<file path="config.mk">
export PLATFORM = asap7
export DESIGN_NAME = muldiv_unit
export DESIGN_NICKNAME = d
export VERILOG_FILES = /design/src/rtl/muldiv_unit.sv
export SDC_FILE = /design/constraint.sdc
export NUM_CORES = 1
export LEC_CHECK = 0
export BUFFER_PORTS_ARGS = -buffer_cell BUFx2_ASAP7_75t_R
export CORE_ASPECT_RATIO = 0.75
export CORE_MARGIN = 2.5
export CORE_UTILIZATION = 40
export CORNER = BC
export DETAILED_ROUTE_END_ITERATION = 10
export SLEW_MARGIN = 20
export SYNTH_ARGS = -nofsm -noshare
export SYNTH_HDL_FRONTEND = slang
export SYNTH_SLANG_ARGS = --single-unit
</file>
<file path="constraint.sdc">
# times in ps, capacitances in fF
create_clock -name clk -period 1100 [get_ports clk]
set_clock_uncertainty 5 [all_clocks]
set_input_delay 220 -clock clk [delete_from_list [all_inputs] [get_ports clk]]
set_output_delay 220 -clock clk [all_outputs]
set_load 1 [all_outputs]
</file>
<file path="src/rtl/muldiv_unit.sv">
// Iterative radix-2 RV32M multiply/divide unit that produces one result bit per cycle.
// Divide-by-zero and signed divide overflow complete through a one-cycle fast path.
module muldiv_unit #(
    parameter int DATA_WIDTH = 32,
    parameter int TAG_WIDTH  = 5
) (
    input  logic                  clk,
    input  logic                  rst,
    input  logic                  start_i,
    input  logic [2:0]            funct3_i,
    input  logic [DATA_WIDTH-1:0] rs1_i,
    input  logic [DATA_WIDTH-1:0] rs2_i,
    input  logic [TAG_WIDTH-1:0]  rd_i,
    input  logic                  flush_i,
    output logic                  busy_o,
    output logic                  valid_o,
    output logic [DATA_WIDTH-1:0] result_o,
    output logic [TAG_WIDTH-1:0]  rd_o
);
    localparam int W  = DATA_WIDTH;
    localparam int CW = $clog2(DATA_WIDTH) + 1;
    localparam logic [CW-1:0] LAST_ITER  = CW'(W - 1);
    localparam logic [W-1:0]  MIN_SIGNED = {1'b1, {(W-1){1'b0}}};

    typedef enum logic [1:0] {IDLE, CALC, FIX, DONE} state_t;

    state_t               state;
    logic [2:0]           op;
    logic [TAG_WIDTH-1:0] rd_q;
    logic [W-1:0]         a_mag, b_mag, quot, rem;
    logic [2*W-1:0]       prod;
    logic [CW-1:0]        count;
    logic                 neg_res, neg_rem;

    logic         a_signed, b_signed, a_neg, b_neg, fast;
    logic [W-1:0] a_mag_in, b_mag_in, fast_result;

    // NOTE: every signal written in an always_comb gets a default first, so no latch is inferred.
    always_comb begin
        a_signed = 1'b0;
        b_signed = 1'b0;
        case (funct3_i)
            3'b000, 3'b001, 3'b100, 3'b110: begin
                a_signed = 1'b1;
                b_signed = 1'b1;
            end
            3'b010:  a_signed = 1'b1;
            default: ;
        endcase
        a_neg    = a_signed & rs1_i[W-1];
        b_neg    = b_signed & rs2_i[W-1];
        a_mag_in = a_neg ? -rs1_i : rs1_i;
        b_mag_in = b_neg ? -rs2_i : rs2_i;

        // Divide corner cases resolve at accept and never enter CALC.
        fast        = 1'b0;
        fast_result = '0;
        if (funct3_i[2]) begin
            if (rs2_i == '0) begin
                fast        = 1'b1;
                fast_result = funct3_i[1] ? rs1_i : '1;
            end else if (!funct3_i[0] && rs1_i == MIN_SIGNED && rs2_i == '1) begin
                fast        = 1'b1;
                fast_result = funct3_i[1] ? '0 : rs1_i;
            end
        end
    end

    logic [W:0]   mul_sum, part_rem;
    logic [W-1:0] div_diff;
    logic         div_ge;

    always_comb begin
        mul_sum  = {1'b0, prod[2*W-1:W]} + (prod[0] ? {1'b0, a_mag} : '0);
        part_rem = {rem, quot[W-1]};
        div_ge   = part_rem >= {1'b0, b_mag};
        div_diff = part_rem[W-1:0] - b_mag;
    end

    logic [2*W-1:0] prod_fix;
    logic [W-1:0]   quot_fix, rem_fix, fix_result;

    always_comb begin
        prod_fix = neg_res ? -prod : prod;
        quot_fix = neg_res ? -quot : quot;
        rem_fix  = neg_rem ? -rem  : rem;
        case (op)
            3'b000:                 fix_result = prod_fix[W-1:0];
            3'b001, 3'b010, 3'b011: fix_result = prod_fix[2*W-1:W];
            3'b100, 3'b101:         fix_result = quot_fix;
            default:                fix_result = rem_fix;
        endcase
    end

    // NOTE: sequential state uses non-blocking assignments so every register sees pre-edge values.
    always_ff @(posedge clk or posedge rst) begin
        if (rst) begin
            state    <= IDLE;
            op       <= '0;
            rd_q     <= '0;
            a_mag    <= '0;
            b_mag    <= '0;
            quot     <= '0;
            rem      <= '0;
            prod     <= '0;
            count    <= '0;
            neg_res  <= 1'b0;
            neg_rem  <= 1'b0;
            busy_o   <= 1'b0;
            valid_o  <= 1'b0;
            result_o <= '0;
            rd_o     <= '0;
        end else begin
            valid_o <= 1'b0;
            if (flush_i) begin
                state  <= IDLE;
                busy_o <= 1'b0;
            end else begin
                case (state)
                    IDLE, DONE: begin
                        state <= IDLE;
                        if (start_i) begin
                            op      <= funct3_i;
                            rd_q    <= rd_i;
                            a_mag   <= a_mag_in;
                            b_mag   <= b_mag_in;
                            neg_res <= a_neg ^ b_neg;
                            neg_rem <= a_neg;
                            count   <= '0;
                            prod    <= {{W{1'b0}}, b_mag_in};
                            quot    <= a_mag_in;
                            rem     <= '0;
                            if (fast) begin
                                result_o <= fast_result;
                                rd_o     <= rd_i;
                                valid_o  <= 1'b1;
                                state    <= DONE;
                            end else begin
                                busy_o <= 1'b1;
                                state  <= CALC;
                            end
                        end
                    end
                    CALC: begin
                        count <= count + 1'b1;
                        if (op[2]) begin
                            rem  <= div_ge ? div_diff : part_rem[W-1:0];
                            quot <= {quot[W-2:0], div_ge};
                        end else begin
                            prod <= {mul_sum, prod[W-1:1]};
                        end
                        if (count == LAST_ITER) state <= FIX;
                    end
                    FIX: begin
                        result_o <= fix_result;
                        rd_o     <= rd_q;
                        busy_o   <= 1'b0;
                        valid_o  <= 1'b1;
                        state    <= DONE;
                    end
                    default: state <= IDLE;
                endcase
            end
        end
    end
endmodule

</file>
After elaboration in Yosys (flattened, before gate mapping)
Index checks and enable logic that the tools add are counted.
W data, S select, Z words.
- memories: 0
- bits in writable memories: 0
- bits in latches: 0
- bits in read-only memories: 0
- output and inout bits: 39
- input bits: 76
- register bits: 249
- eq/ne operators: 22
- multiply operators: 0
- shift-type cells: 0
- reduce and logical (&&, ||, !) cells: 21
- div/mod/pow operators: 0
- magnitude comparators: 1
- muxes and demuxes: 48
- add/sub/neg operators: 8
- bitwise gates (word level): 4
- operators with widths (cell ; count):
    $mux W32 ; 17
    $mux W64 ; 3
    $pmux W32 S2 ; 3
    $neg A32 Y32 ; 4
    $pmux W64 S2 ; 1
    $pmux W32 S3 ; 1
    $eq A32 B32 Y1 const B ; 2
    $neg A64 Y64 ; 1
    $add A32 B32 Y33 ; 1
    $ge A33 B32 Y1 ; 1
    $logic_not A32 Y1 ; 1
    $sub A32 B32 Y32 ; 1
    $eq A3 B3 Y1 const B ; 4
    $pmux W6 S2 ; 1
    $reduce_and A4 Y1 ; 3
    $mux W1 ; 11
    $mux W5 ; 2
    $pmux W5 S2 ; 1
    $eq A3 B2 Y1 const B ; 3
    $ne A3 B3 Y1 const B ; 3
    $reduce_and A3 Y1 ; 3
    $mux W2 ; 4
    $ne A2 B2 Y1 const B ; 4
    $add A6 B1 Y6 const B ; 1
    other kinds (20) ; 28

Logic depth before layout (Yosys ltp)
Gate-level depths: netlist of run 1.
- depth in word-level cells: 10
- depth in mapped cells: 19
- depth with buffers taken out: 13

Worst setup path after synthesis of run 1
OpenSTA, ideal clock, no wires.
- path type: input-to-reg
- start: in rs1_i[3]
- end: reg result_o[16]
- path slack: 578.7 ps
- arrival: 501.5 ps
- cell stages on the path: 11
- cells stage by stage: OR4x1 > OR3x2 > OR4x1 > OR5x1 > OR4x1 > AO21x2 > AO21x2 > INVx3 > BUFx2 > OA211x2 > AO221x2
- longest elaborated chain between the ends: 9
- elaborated cells on any way between the ends: 14
- classes of those cells: eq/ne (2); mux (9); reduce/logical (3)
- ends and longest elaborated chain (item ; RTL line ; text):
    start, declared ; 11 ; input logic [DATA_WIDTH-1:0] rs1_i,
    $eq A32 B32 Y1 * ; 62 ; end else if (!funct3_i[0] && rs1_i == MIN_SIGNED && rs2_i == '1) begin
    $logic_and A1 B1 Y1 * (2 in a row) ; 62 ;
    $mux W32 ; 62 ;
    $mux W32 ; 59 ; if (rs2_i == '0) begin
    $mux W32 ; 58 ; if (funct3_i[2]) begin
    $mux W32 ; 133 ; if (fast) begin
    $mux W32 ; 122 ; if (start_i) begin
    $pmux W32 S2 ; 119 ; case (state)
    end signal, assigned ; 134 ; result_o <= fast_result;
    end signal, assigned ; 155 ; result_o <= fix_result;
    end, declared ; 17 ; output logic [DATA_WIDTH-1:0] result_o,
Every way passes the cells marked *; elsewhere a longest branch is shown, timed or not. The select of a mux whose other input is x is not followed.
A chain may end at the register's enable or synchronous reset.

Worst setup path in the final report of run 1
- start: in rs1_i[0]
- end: reg result_o[16]
The elaborated chain is that of the path after synthesis.

==> flow_summary.json, run 1 <==
{
  "endpoint_kind": "register",
  "vias": 26100,
  "setup_viol": 0,
  "cp.required_ps": 1145,
  "grt_use_total_pct": 9.90,
  "ys_seq_area_share_pct": 29.0,
  "postLayoutCoreUtil_pct": 43.4,
  "diodes": 0,
  "clock_latency_ps": 69,
  "layout-area-overhead-vs-synth_pct": 6.61,
  "tns_ps": 0,
  "relSlewSlack_pct": 19.3,
  "cts_tree": "done",
  "drtIter0Drc": 693,
  "nets": 2776,
  "cts_setup_buffers": 0,
  "htreeDepth": 1,
  "ir_worst_vdd_mv": 4.16,
  "internal-power_w": 0.00146,
  "power_density_nw_per_um2": 7170,
  "startpoint_type": "primary input",
  "power_frac_seq_pct": 28.5,
  "drc": 0,
  "start_util_pct": 40.7,
  "period_share_pct": 52.6,
  "numClockSinks": 249,
  "path_class": "in2reg",
  "drt-total-wl_um": 9800,
  "gp_congestion": 0.625,
  "max-clock-path-buffers": 3,
  "multi_input_area_um2": 210,
  "grt_pass1_wl_um": 13900,
  "path_max_fanout": 41,
  "p_sw_w": 0.00103,
  "first_global_vias": 21500,
  "vias_per_cell": 8.91,
  "yosysTopAreaCellShare_pct": 29.0,
  "drt_pass1_iterations": 5,
  "fp.dieH_um": 29.7,
  "worstMarginPinSlew_ps": 258,
  "min_period_ps": 579,
  "final-max-slew-violation-count": 0,
  "crit_arrival_ps": 624,
  "die_w_um": 37.9,
  "synth_area_leader_cell": "DFFASRHQNx1",
  "rows": 90,
  "dp_hpwl_um": 7610,
  "yosysUniqueCellTypes": 49,
  "routedWlPerCell_um": 3.34,
  "async_reset_ff_share_pct": 100,
  "syn_area_um2": 325,
  "grt_max_degree": 119,
  "syn_inst": 2483,
  "p_sw_share_pct": 41.4,
  "hold_buffers": 0,
  "synth_area_leaders": "DFFASRHQNx1 29%, XNOR2x2 13%, AO21x1 6.9%",
  "drive_gt1_share_pct": 37.4,
  "yosysWarnings": 1,
  "avgSynthCellArea_um2": 0.131,
  "max_freq_mhz": 1730,
  "register_area_um2": 94.4,
  "synth_ff_type": "DFFASRHQNx1",
  "pwr-share-comb_pct": 59.6,
  "cts_buffers": 16,
  "finalHoldViolCount": 0,
  "coreArea_um2": 799,
  "p_leak_nw": 212,
  "ios": 115,
  "fin_area_um2": 347,
  "overflow": 0,
  "cts_resized": 0,
  "hold_class": "reg2reg",
  "p_clk_share_pct": 11.9,
  "portBuffers": 114,
  "cts.clk_slew.worst_paths_ps": 14,
  "cts_root_buf": "BUFx8",
  "status": "finished clean",
  "die_area_um2": 1130,
  "dpl_cell_area_um2": 339,
  "maxCapViolCount": 0,
  "postRouteAntennaNets": 0,
  "ys_ff_latch": 249,
  "fill_cells": 4008,
  "rsz0062_at_grt": "no"
}
-- cell families (layout without fill, tap and decap cells) --
logic type                 after synthesis  count (layout)  synth area share [%]
AOI/OAI and AO/OA                      787             787                  27.1
xor gates and xnor gates               295             295                  14.5
adders and majority gates               39              39                  1.62
buffers and inverters                  359             335                  6.50
DFF                                    249             249                  29.0
other                                    1             249                0.0134
and+or+nand+nor                        753             753                  21.2
-- per-stage QoR --
step / setup WS, ps / hold WS (ps) / power, W / instances
final: 521 / 35.2 / 0.00249 / 2933
after CTS: 532 / 35.2 / 0.00246 / 2930
after global routing: 516 / 36.2 / 0.00255 / 2933
after global placement: 466 / 34.6 / 0.00216 / 2903
after floorplan: 401 / 31.9 / 0.00196 / 2731
after detailed placement: 461 / 35.0 / 0.00217 / 2903
-- cell usage after synthesis (all sizes together) (5+ instances only) --
cell and instances:
AO31 5, AO21 257, INV 181, DFFASRHQN 249, OA211 103, AOI211 9, AO221 48, XOR2 34
AND3 108, OR3 84, OA21 122, BUF 178, AO32 51, AO222 16, OAI22 31, AND2 190
XNOR2 261, OAI21 47, NOR3 6, AND5 28, MAJ 37, NAND2 117, NOR2 71, OR4 25
AND4 56, OR2 60, AOI21 76
-- final cells by class --
type,instances,share of cell area [%]
clock inverter,4,0.168
multi-input combinational,1874,60.5
clock buffer,23,1.80
timing repair buffer,127,2.98
tap,226,1.90
sequential,249,27.2
inverter,181,2.30
tie,249,3.14
-- registers in the layout, indices dropped and copies added (netlist names) --
register  count
quot         32
neg_res       1
rem          32
rd_q          5
count         6
op            3
busy_o        1
prod         64
state         2
rd_o          5
neg_rem       1
result_o     32
valid_o       1
a_mag        32
b_mag        32
-- placed cells by master, fill, tap and decap left out, types with 5 or more instances in the layout --
cell type,instances
MAJx2,37
AND4x1,56
BUFx3,7
OAI21x1,47
AND3x1,107
NAND2x1,116
XNOR2x2,261
OR3x1,82
NOR2x1,71
XOR2x2,34
OA211x2,103
OR4x1,25
AO221x2,7
BUFx2,114
AO222x2,16
AO21x1,255
BUFx16f,17
AOI21x1,76
OAI22x1,31
OA21x2,122
BUFx8,6
AO221x1,41
OR2x2,60
AO32x1,51
AO31x2,5
DFFASRHQNx1,249
TIEHIx1,249
NOR3x1,6
AND5x1,27
AOI211x1,9
AND2x2,190
INVx1,179
-- routing by layer --
| layer | GRT usage (%) | routed length (um) | up-vias |
|---|---|---|---|
| M1 | - | - | 8989 |
| M2 | 25.9 | 3950 | 14900 |
| M3 | 16.9 | 4070 | 2146 |
| M4 | 4.63 | 1590 | 129 |
| M5 | 1.37 | 199 | 5 |
| M6 | 0 | 4 | 0 |
| M7 | 0 | 0 | - |
-- path summary, 6_finish.rpt --
path                         startpoint      endpoint  slack, ps  depth (start not counted)
max reg2reg                   b_mag[24]       rem[31]        607                         10
max in group asynchronous           rst      quot[23]        744                          3
max                            rs1_i[0]  result_o[16]        521                         11
min reg2reg                result_o[31]  result_o[31]         35                          1
min in group asynchronous           rst       rem[27]        178                          2
min                        result_o[31]  result_o[31]         35                          1
-- critical path: stages --
cell and delay (ps):
BUFx2 20, OR4x1 39, OR3x2 36, OR4x1 43, OR5x1 46, OR4x1 28, AO21x2 22, AO21x2 53
INVx3 52, OA211x2 29, AO221x2 17
-- power groups by stage --
stage	registers, W	clock network (W)	logic, W
floorplan	0.000609	0	0.00135
global placement	0.000708	0	0.00145
detailed placement	0.000710	0	0.00146
CTS	0.000703	0.000298	0.00146
global route	0.000718	0.000307	0.00153
finish	0.000708	0.000296	0.00148
Note: power is estimated with default switching activity, not from simulation.
==> run 2: changes to the inputs <==
==> constraint.sdc (replaced) <==
# times in ps, capacitances in fF
create_clock -name clk -period 587 [get_ports clk]
set_clock_uncertainty 5 [all_clocks]
set_input_delay 117.4 -clock clk [delete_from_list [all_inputs] [get_ports clk]]
set_output_delay 117.4 -clock clk [all_outputs]
set_load 1 [all_outputs]
==> run 2 against run 1 <==
Flip-flop and latch count unchanged. Cell area down 0.16%. Sequential share of layout area about the same. Final cell count up 0.24%. Count of clock-buffer cells in the layout down 2. Critical path depth unchanged. Non-clock buffer count up 8. Worst setup slack worse by 400 ps. Register-to-register slack worse by 460 ps. Critical endpoint is now result_o[30]. Highest routed layer unchanged.
==> flow_summary.json, run 2 (synthesized netlist as in run 1, its figures left out) <==
{
  "status": "finished clean",
  "cts_tree": "done",
  "final_common_cell": "XNOR2x2",
  "holdCritStartpoint": "result_o[2]",
  "cts_root_buf": "BUFx8",
  "p_leak_nw": 211,
  "gp_congestion": 0.626,
  "register_area_um2": 94.4,
  "ir_worst_vdd_mv": 5.75,
  "cts_setup_buffers": 0,
  "routedWlPerCell_um": 3.36,
  "multi_input_area_um2": 210,
  "die_w_um": 37.9,
  "cp_slowest_cell": "INVx3",
  "drtIter0Drc": 865,
  "critPathMaxStageDelay_ps": 47,
  "max_freq_mhz": 2130,
  "tns_ps": 0,
  "path_class": "in2reg",
  "start_util_pct": 40.7,
  "holdWs_ps": 37.0,
  "postRouteAntennaNets": 0,
  "cp_num_buf_inv": 2,
  "cts.clk_slew.worst_paths_ps": 13,
  "min_to": "result_o[2]",
  "fp.dieH_um": 29.7,
  "crit_arrival_ps": 514,
  "die_area_um2": 1130,
  "cp.required_ps": 632,
  "setup_viol": 0,
  "hold_class": "reg2reg",
  "fill_cells": 3982,
  "regMostFlops": "prod",
  "cpMostUsedCell": "OR4x1",
  "diodes": 0,
  "vias": 26600,
  "vias_per_cell": 9.03,
  "stdcell_count": 2940,
  "drt-total-wl_um": 9870,
  "crit_family": "simple AND/OR/NAND/NOR gates",
  "first_global_vias": 21400,
  "largest_reg_flops": 64,
  "layout-area-overhead-vs-synth_pct": 6.43,
  "min_period_ps": 469,
  "final-max-slew-violation-count": 0,
  "finalPower_w": 0.00462,
  "portBuffers": 114,
  "maxCapViolCount": 0,
  "endpoint_kind": "register",
  "period_share_pct": 79.9,
  "htreeDepth": 1,
  "startpoint_type": "primary input",
  "dpl.cell_count": 2914,
  "grt_pass1_wl_um": 14000,
  "numClockSinks": 249,
  "coreArea_um2": 799,
  "layout_common_cells": "261 x XNOR2x2, 255 x AO21x1, 249 x DFFASRHQNx1, 249 x TIEHIx1, 190 x AND2x2",
  "grt_use_total_pct": 9.97,
  "whs_path_depth": 1,
  "drt_pass1_iterations": 5,
  "ios": 115,
  "overflow": 0,
  "dp_hpwl_um": 7710,
  "grt_max_degree": 119,
  "path_max_fanout": 36,
  "r2r_start": "b_mag[24]",
  "hold_buffers": 0,
  "fin_ws_ps": 118,
  "r2r-end": "rem[5]",
  "cts_resized": 0,
  "rsz0062_at_grt": "no",
  "drc": 0,
  "worstMarginPinSlew_ps": 256,
  "max-clock-path-buffers": 3,
  "reg2reg_depth": 11,
  "finalHoldViolCount": 0,
  "relSlewSlack_pct": 19.8,
  "rows": 90,
  "reg2reg_slack_ps": 146,
  "cts_buffers": 16,
  "nets": 2784,
  "worstPathCellList": "BUFx2, OR4x1, OR3x2, OR4x1, OR5x1, OR4x1, AO21x2, AO21x2, INVx3, OA211x2, AO221x1",
  "post-place-ws_ps": 67.6,
  "power_density_nw_per_um2": 13300,
  "clock_latency_ps": 69,
  "drive_gt1_share_pct": 37.5
}
run 2: changes by cell type in the layout (fill, tap and decap cells not counted):
cell,previous run,this run
CKINVDCx5p33,1,0
BUFx3,7,16
INVx3,3,5
BUFx8,6,4
BUFx6f,3,5
BUFx12,3,2
BUFx2,114,115
BUFx16f,17,14
run 2: worst max path at each step:
stage / start / end / slack [ps] / depth (start not counted)
4_1_cts: rs1_i[0] / result_o[30] / 137 / 11
3_5_place_dp: rs1_i[0] / result_o[30] / 68 / 11
2_1_floorplan: prod[0] / prod[61] / 103 / 19
3_3_place_gp: rs1_i[0] / result_o[29] / 72 / 11
6_report: rs1_i[0] / result_o[30] / 118 / 11
5_1_grt: rs1_i[0] / result_o[30] / 114 / 11
run 2: where the power goes:
part | switching (W) | internal [W] | leakage, nW | total, W
Clock | 0.000249 | 0.000278 | 5.94 | 0.000527
Combinational | 0.00127 | 0.00151 | 177 | 0.00277
Sequential | 0.000410 | 0.000911 | 28.3 | 0.00132
Total | 0.00193 | 0.00270 | 211 | 0.00462
run 2: area by class of cell:
cell class	count	area share (%)
Clock inverter	5	0.109
Tap cell	226	1.90
Timing Repair Buffer	135	3.01
Clock buffer	21	1.65
Multi-Input combinational cell	1874	60.6
Sequential cell	249	27.3
Inverter	181	2.31
Tie cell	249	3.15
run 2: metal layers:
metal	share of wire (%)	vias up	wire length, um	track usage [%]
M6	0.091	0	9	0
M2	41	15300	4040	26.5
M1	-	9003	-	-
M4	15	128	1470	4.03
M5	1.9	6	186	1.27
M7	0	-	0	0
M3	42	2134	4150	17.2
run 2: per-stage QoR:
stage	util, %	area [um^2]
6_report	43.3	346
5_1_grt	43.3	346
4_1_cts	43.3	346
3_5_place_dp	42.6	340
3_3_place_gp	42.6	340
2_1_floorplan	-	336
run 2: worst reg2reg max path, stage by stage, from the launching register on:
cell	delay (ps)
DFFASRHQNx1	74
XNOR2x2	35
AND4x1	33
AND2x2	23
AND3x1	26
AND5x1	34
OR3x1	16
AO21x1	63
NOR2x1	24
BUFx3	32
OR3x1	47
AO32x1	21
==> run 3: changes to the inputs <==
==> constraint.sdc (replaced) <==
# times in ps, capacitances in fF
create_clock -name clk -period 450 [get_ports clk]
set_clock_uncertainty 5 [all_clocks]
set_input_delay 90 -clock clk [delete_from_list [all_inputs] [get_ports clk]]
set_output_delay 90 -clock clk [all_outputs]
set_load 1 [all_outputs]
==> run 3 against run 2 <==
Worst setup slack got worse by 78 ps. Die area unchanged. Register-to-register slack got worse by 110 ps. Worst hold slack got worse by 9.1 ps. Non-clock buffer count increased by 23.
==> flow_summary.json, run 3 (synthesized netlist as in run 1, its figures left out) <==
{
  "status": "finished clean",
  "drive_gt1_share_pct": 38.1,
  "die_area_um2": 1130,
  "p_sw_w": 0.00252,
  "holdWs_ps": 27.9,
  "period_share_pct": 91.3,
  "startpoint": "prod[0]",
  "p_clk_share_pct": 11.6,
  "max_freq_mhz": 2440,
  "cts_buffers": 16,
  "min_period_ps": 411,
  "start_util_pct": 40.7,
  "drt_pass1_iterations": 4,
  "gp_congestion": 0.626,
  "clock_latency_ps": 68,
  "die_w_um": 37.9,
  "stdcell_count": 2964,
  "power_density_nw_per_um2": 17300,
  "p_leak_nw": 214,
  "path_class": "reg2reg",
  "endpoint_kind": "register",
  "internal-power_w": 0.00353,
  "numClockSinks": 249,
  "ir_worst_vdd_mv": 6.76,
  "pwr-share-comb_pct": 60.4,
  "finalHoldViolCount": 0,
  "reg2reg_slack_ps": 39,
  "nets": 2807,
  "cts_resized": 0,
  "drt-total-wl_um": 9890,
  "power_frac_seq_pct": 28.1,
  "drtIter0Drc": 868,
  "dpl.cell_count": 2936,
  "vias_per_cell": 8.91,
  "dp_hpwl_um": 7800,
  "max-clock-path-buffers": 3,
  "relSlewSlack_pct": 42.9,
  "rsz0062_at_grt": "no",
  "worstMarginPinSlew_ps": 183,
  "ios": 115,
  "grt_use_total_pct": 9.99,
  "setup_viol": 0,
  "layout-area-overhead-vs-synth_pct": 7.32,
  "crit_arrival_ps": 455,
  "cts_tree": "done",
  "p_sw_share_pct": 41.7,
  "diodes": 0,
  "portBuffers": 114,
  "hold_buffers": 0,
  "coreArea_um2": 799,
  "final-max-slew-violation-count": 0,
  "overflow": 0,
  "fp.dieH_um": 29.7,
  "vias": 26400,
  "cts_setup_buffers": 0,
  "hold_class": "in2async",
  "cp.required_ps": 495,
  "tns_ps": 0,
  "cts.clk_slew.worst_paths_ps": 14,
  "maxCapViolCount": 0,
  "grt_max_degree": 119,
  "startpoint_type": "register",
  "rows": 90,
  "grt_pass1_wl_um": 14100,
  "regMostFlops": "prod",
  "final_common_cell": "XNOR2x2",
  "largest_reg_flops": 64,
  "routedWlPerCell_um": 3.34,
  "htreeDepth": 1,
  "r2r_start": "prod[0]",
  "cts_root_buf": "BUFx8",
  "postRouteAntennaNets": 0,
  "drc": 0,
  "layout_common_cells": "261 x XNOR2x2, 255 x AO21x1, 249 x DFFASRHQNx1, 249 x TIEHIx1, 190 x AND2x2",
  "path_max_fanout": 53,
  "first_global_vias": 21700
}
-- run 3: cell count changes in the layout (fill, tap and decap cells not counted), sizes merged --
| cell | delta |
|---|---|
| BUF | +22 |
| INV | +2 |
-- run 3: cell type report --
class                   count  area, um^2
tie cells                 249        10.9
fillers                  4075         450
flip-flops and latches    249        94.4
repair buffers            158        13.2
clock buffers              20        5.72
well taps                 226        6.59
clock inverters             7       0.583
inverters                 181        8.00
multi-input cells        1874         210
-- run 3: final timing paths --
check / to / depth (start not counted)
max: prod[61] / 11
min: rem[28] / 2
min in group clk: rd_q[1] / 2
min reg2reg: result_o[14] / 1
max reg2reg: prod[61] / 11
max in group asynchronous: prod[34] / 3
-- run 3: power by group through the flow --
| stage | Combinational, W | Sequential, W | Clock (W) |
|---|---|---|---|
| 2_1_floorplan | 0.00332 | 0.00148 | 0 |
| 3_3_place_gp | 0.00359 | 0.00170 | 0 |
| 3_5_place_dp | 0.00360 | 0.00171 | 0 |
| 4_1_cts | 0.00361 | 0.00169 | 0.000704 |
| 5_1_grt | 0.00376 | 0.00172 | 0.000728 |
| 6_report | 0.00365 | 0.00170 | 0.000699 |
-- run 3: critical path: stages (launching register included) --
cell and delay, ps:
DFFASRHQNx1 70, BUFx6f 34, BUFx3 50, NOR2x1 13
XNOR2x2 29, AND2x2 20, AO21x1 18, AO21x1 16
AO32x1 28, AO221x1 26, XNOR2x2 20, OAI22x1 10
-- run 3: layer usage --
metal / part of all wire, % / track usage [%] / wire length, um
M2: 40 / 25.9 / 3910
M3: 42 / 17.4 / 4170
M4: 16 / 4.48 / 1600
M5: 2.1 / 1.37 / 204
M6: 0.020 / 0 / 2
M7: 0 / 0 / 0
-- run 3: through the flow --
stage               util [%]  worst slack, ps  total power [W]  area [um^2]
floorplan                  -             2.69          0.00480          336
global placement        42.9             31.8          0.00529          343
detailed placement      42.9             30.9          0.00531          343
CTS                     43.7             53.5          0.00600          349
global route            43.7             38.0          0.00622          349
finish                  43.7             39.3          0.00605          349
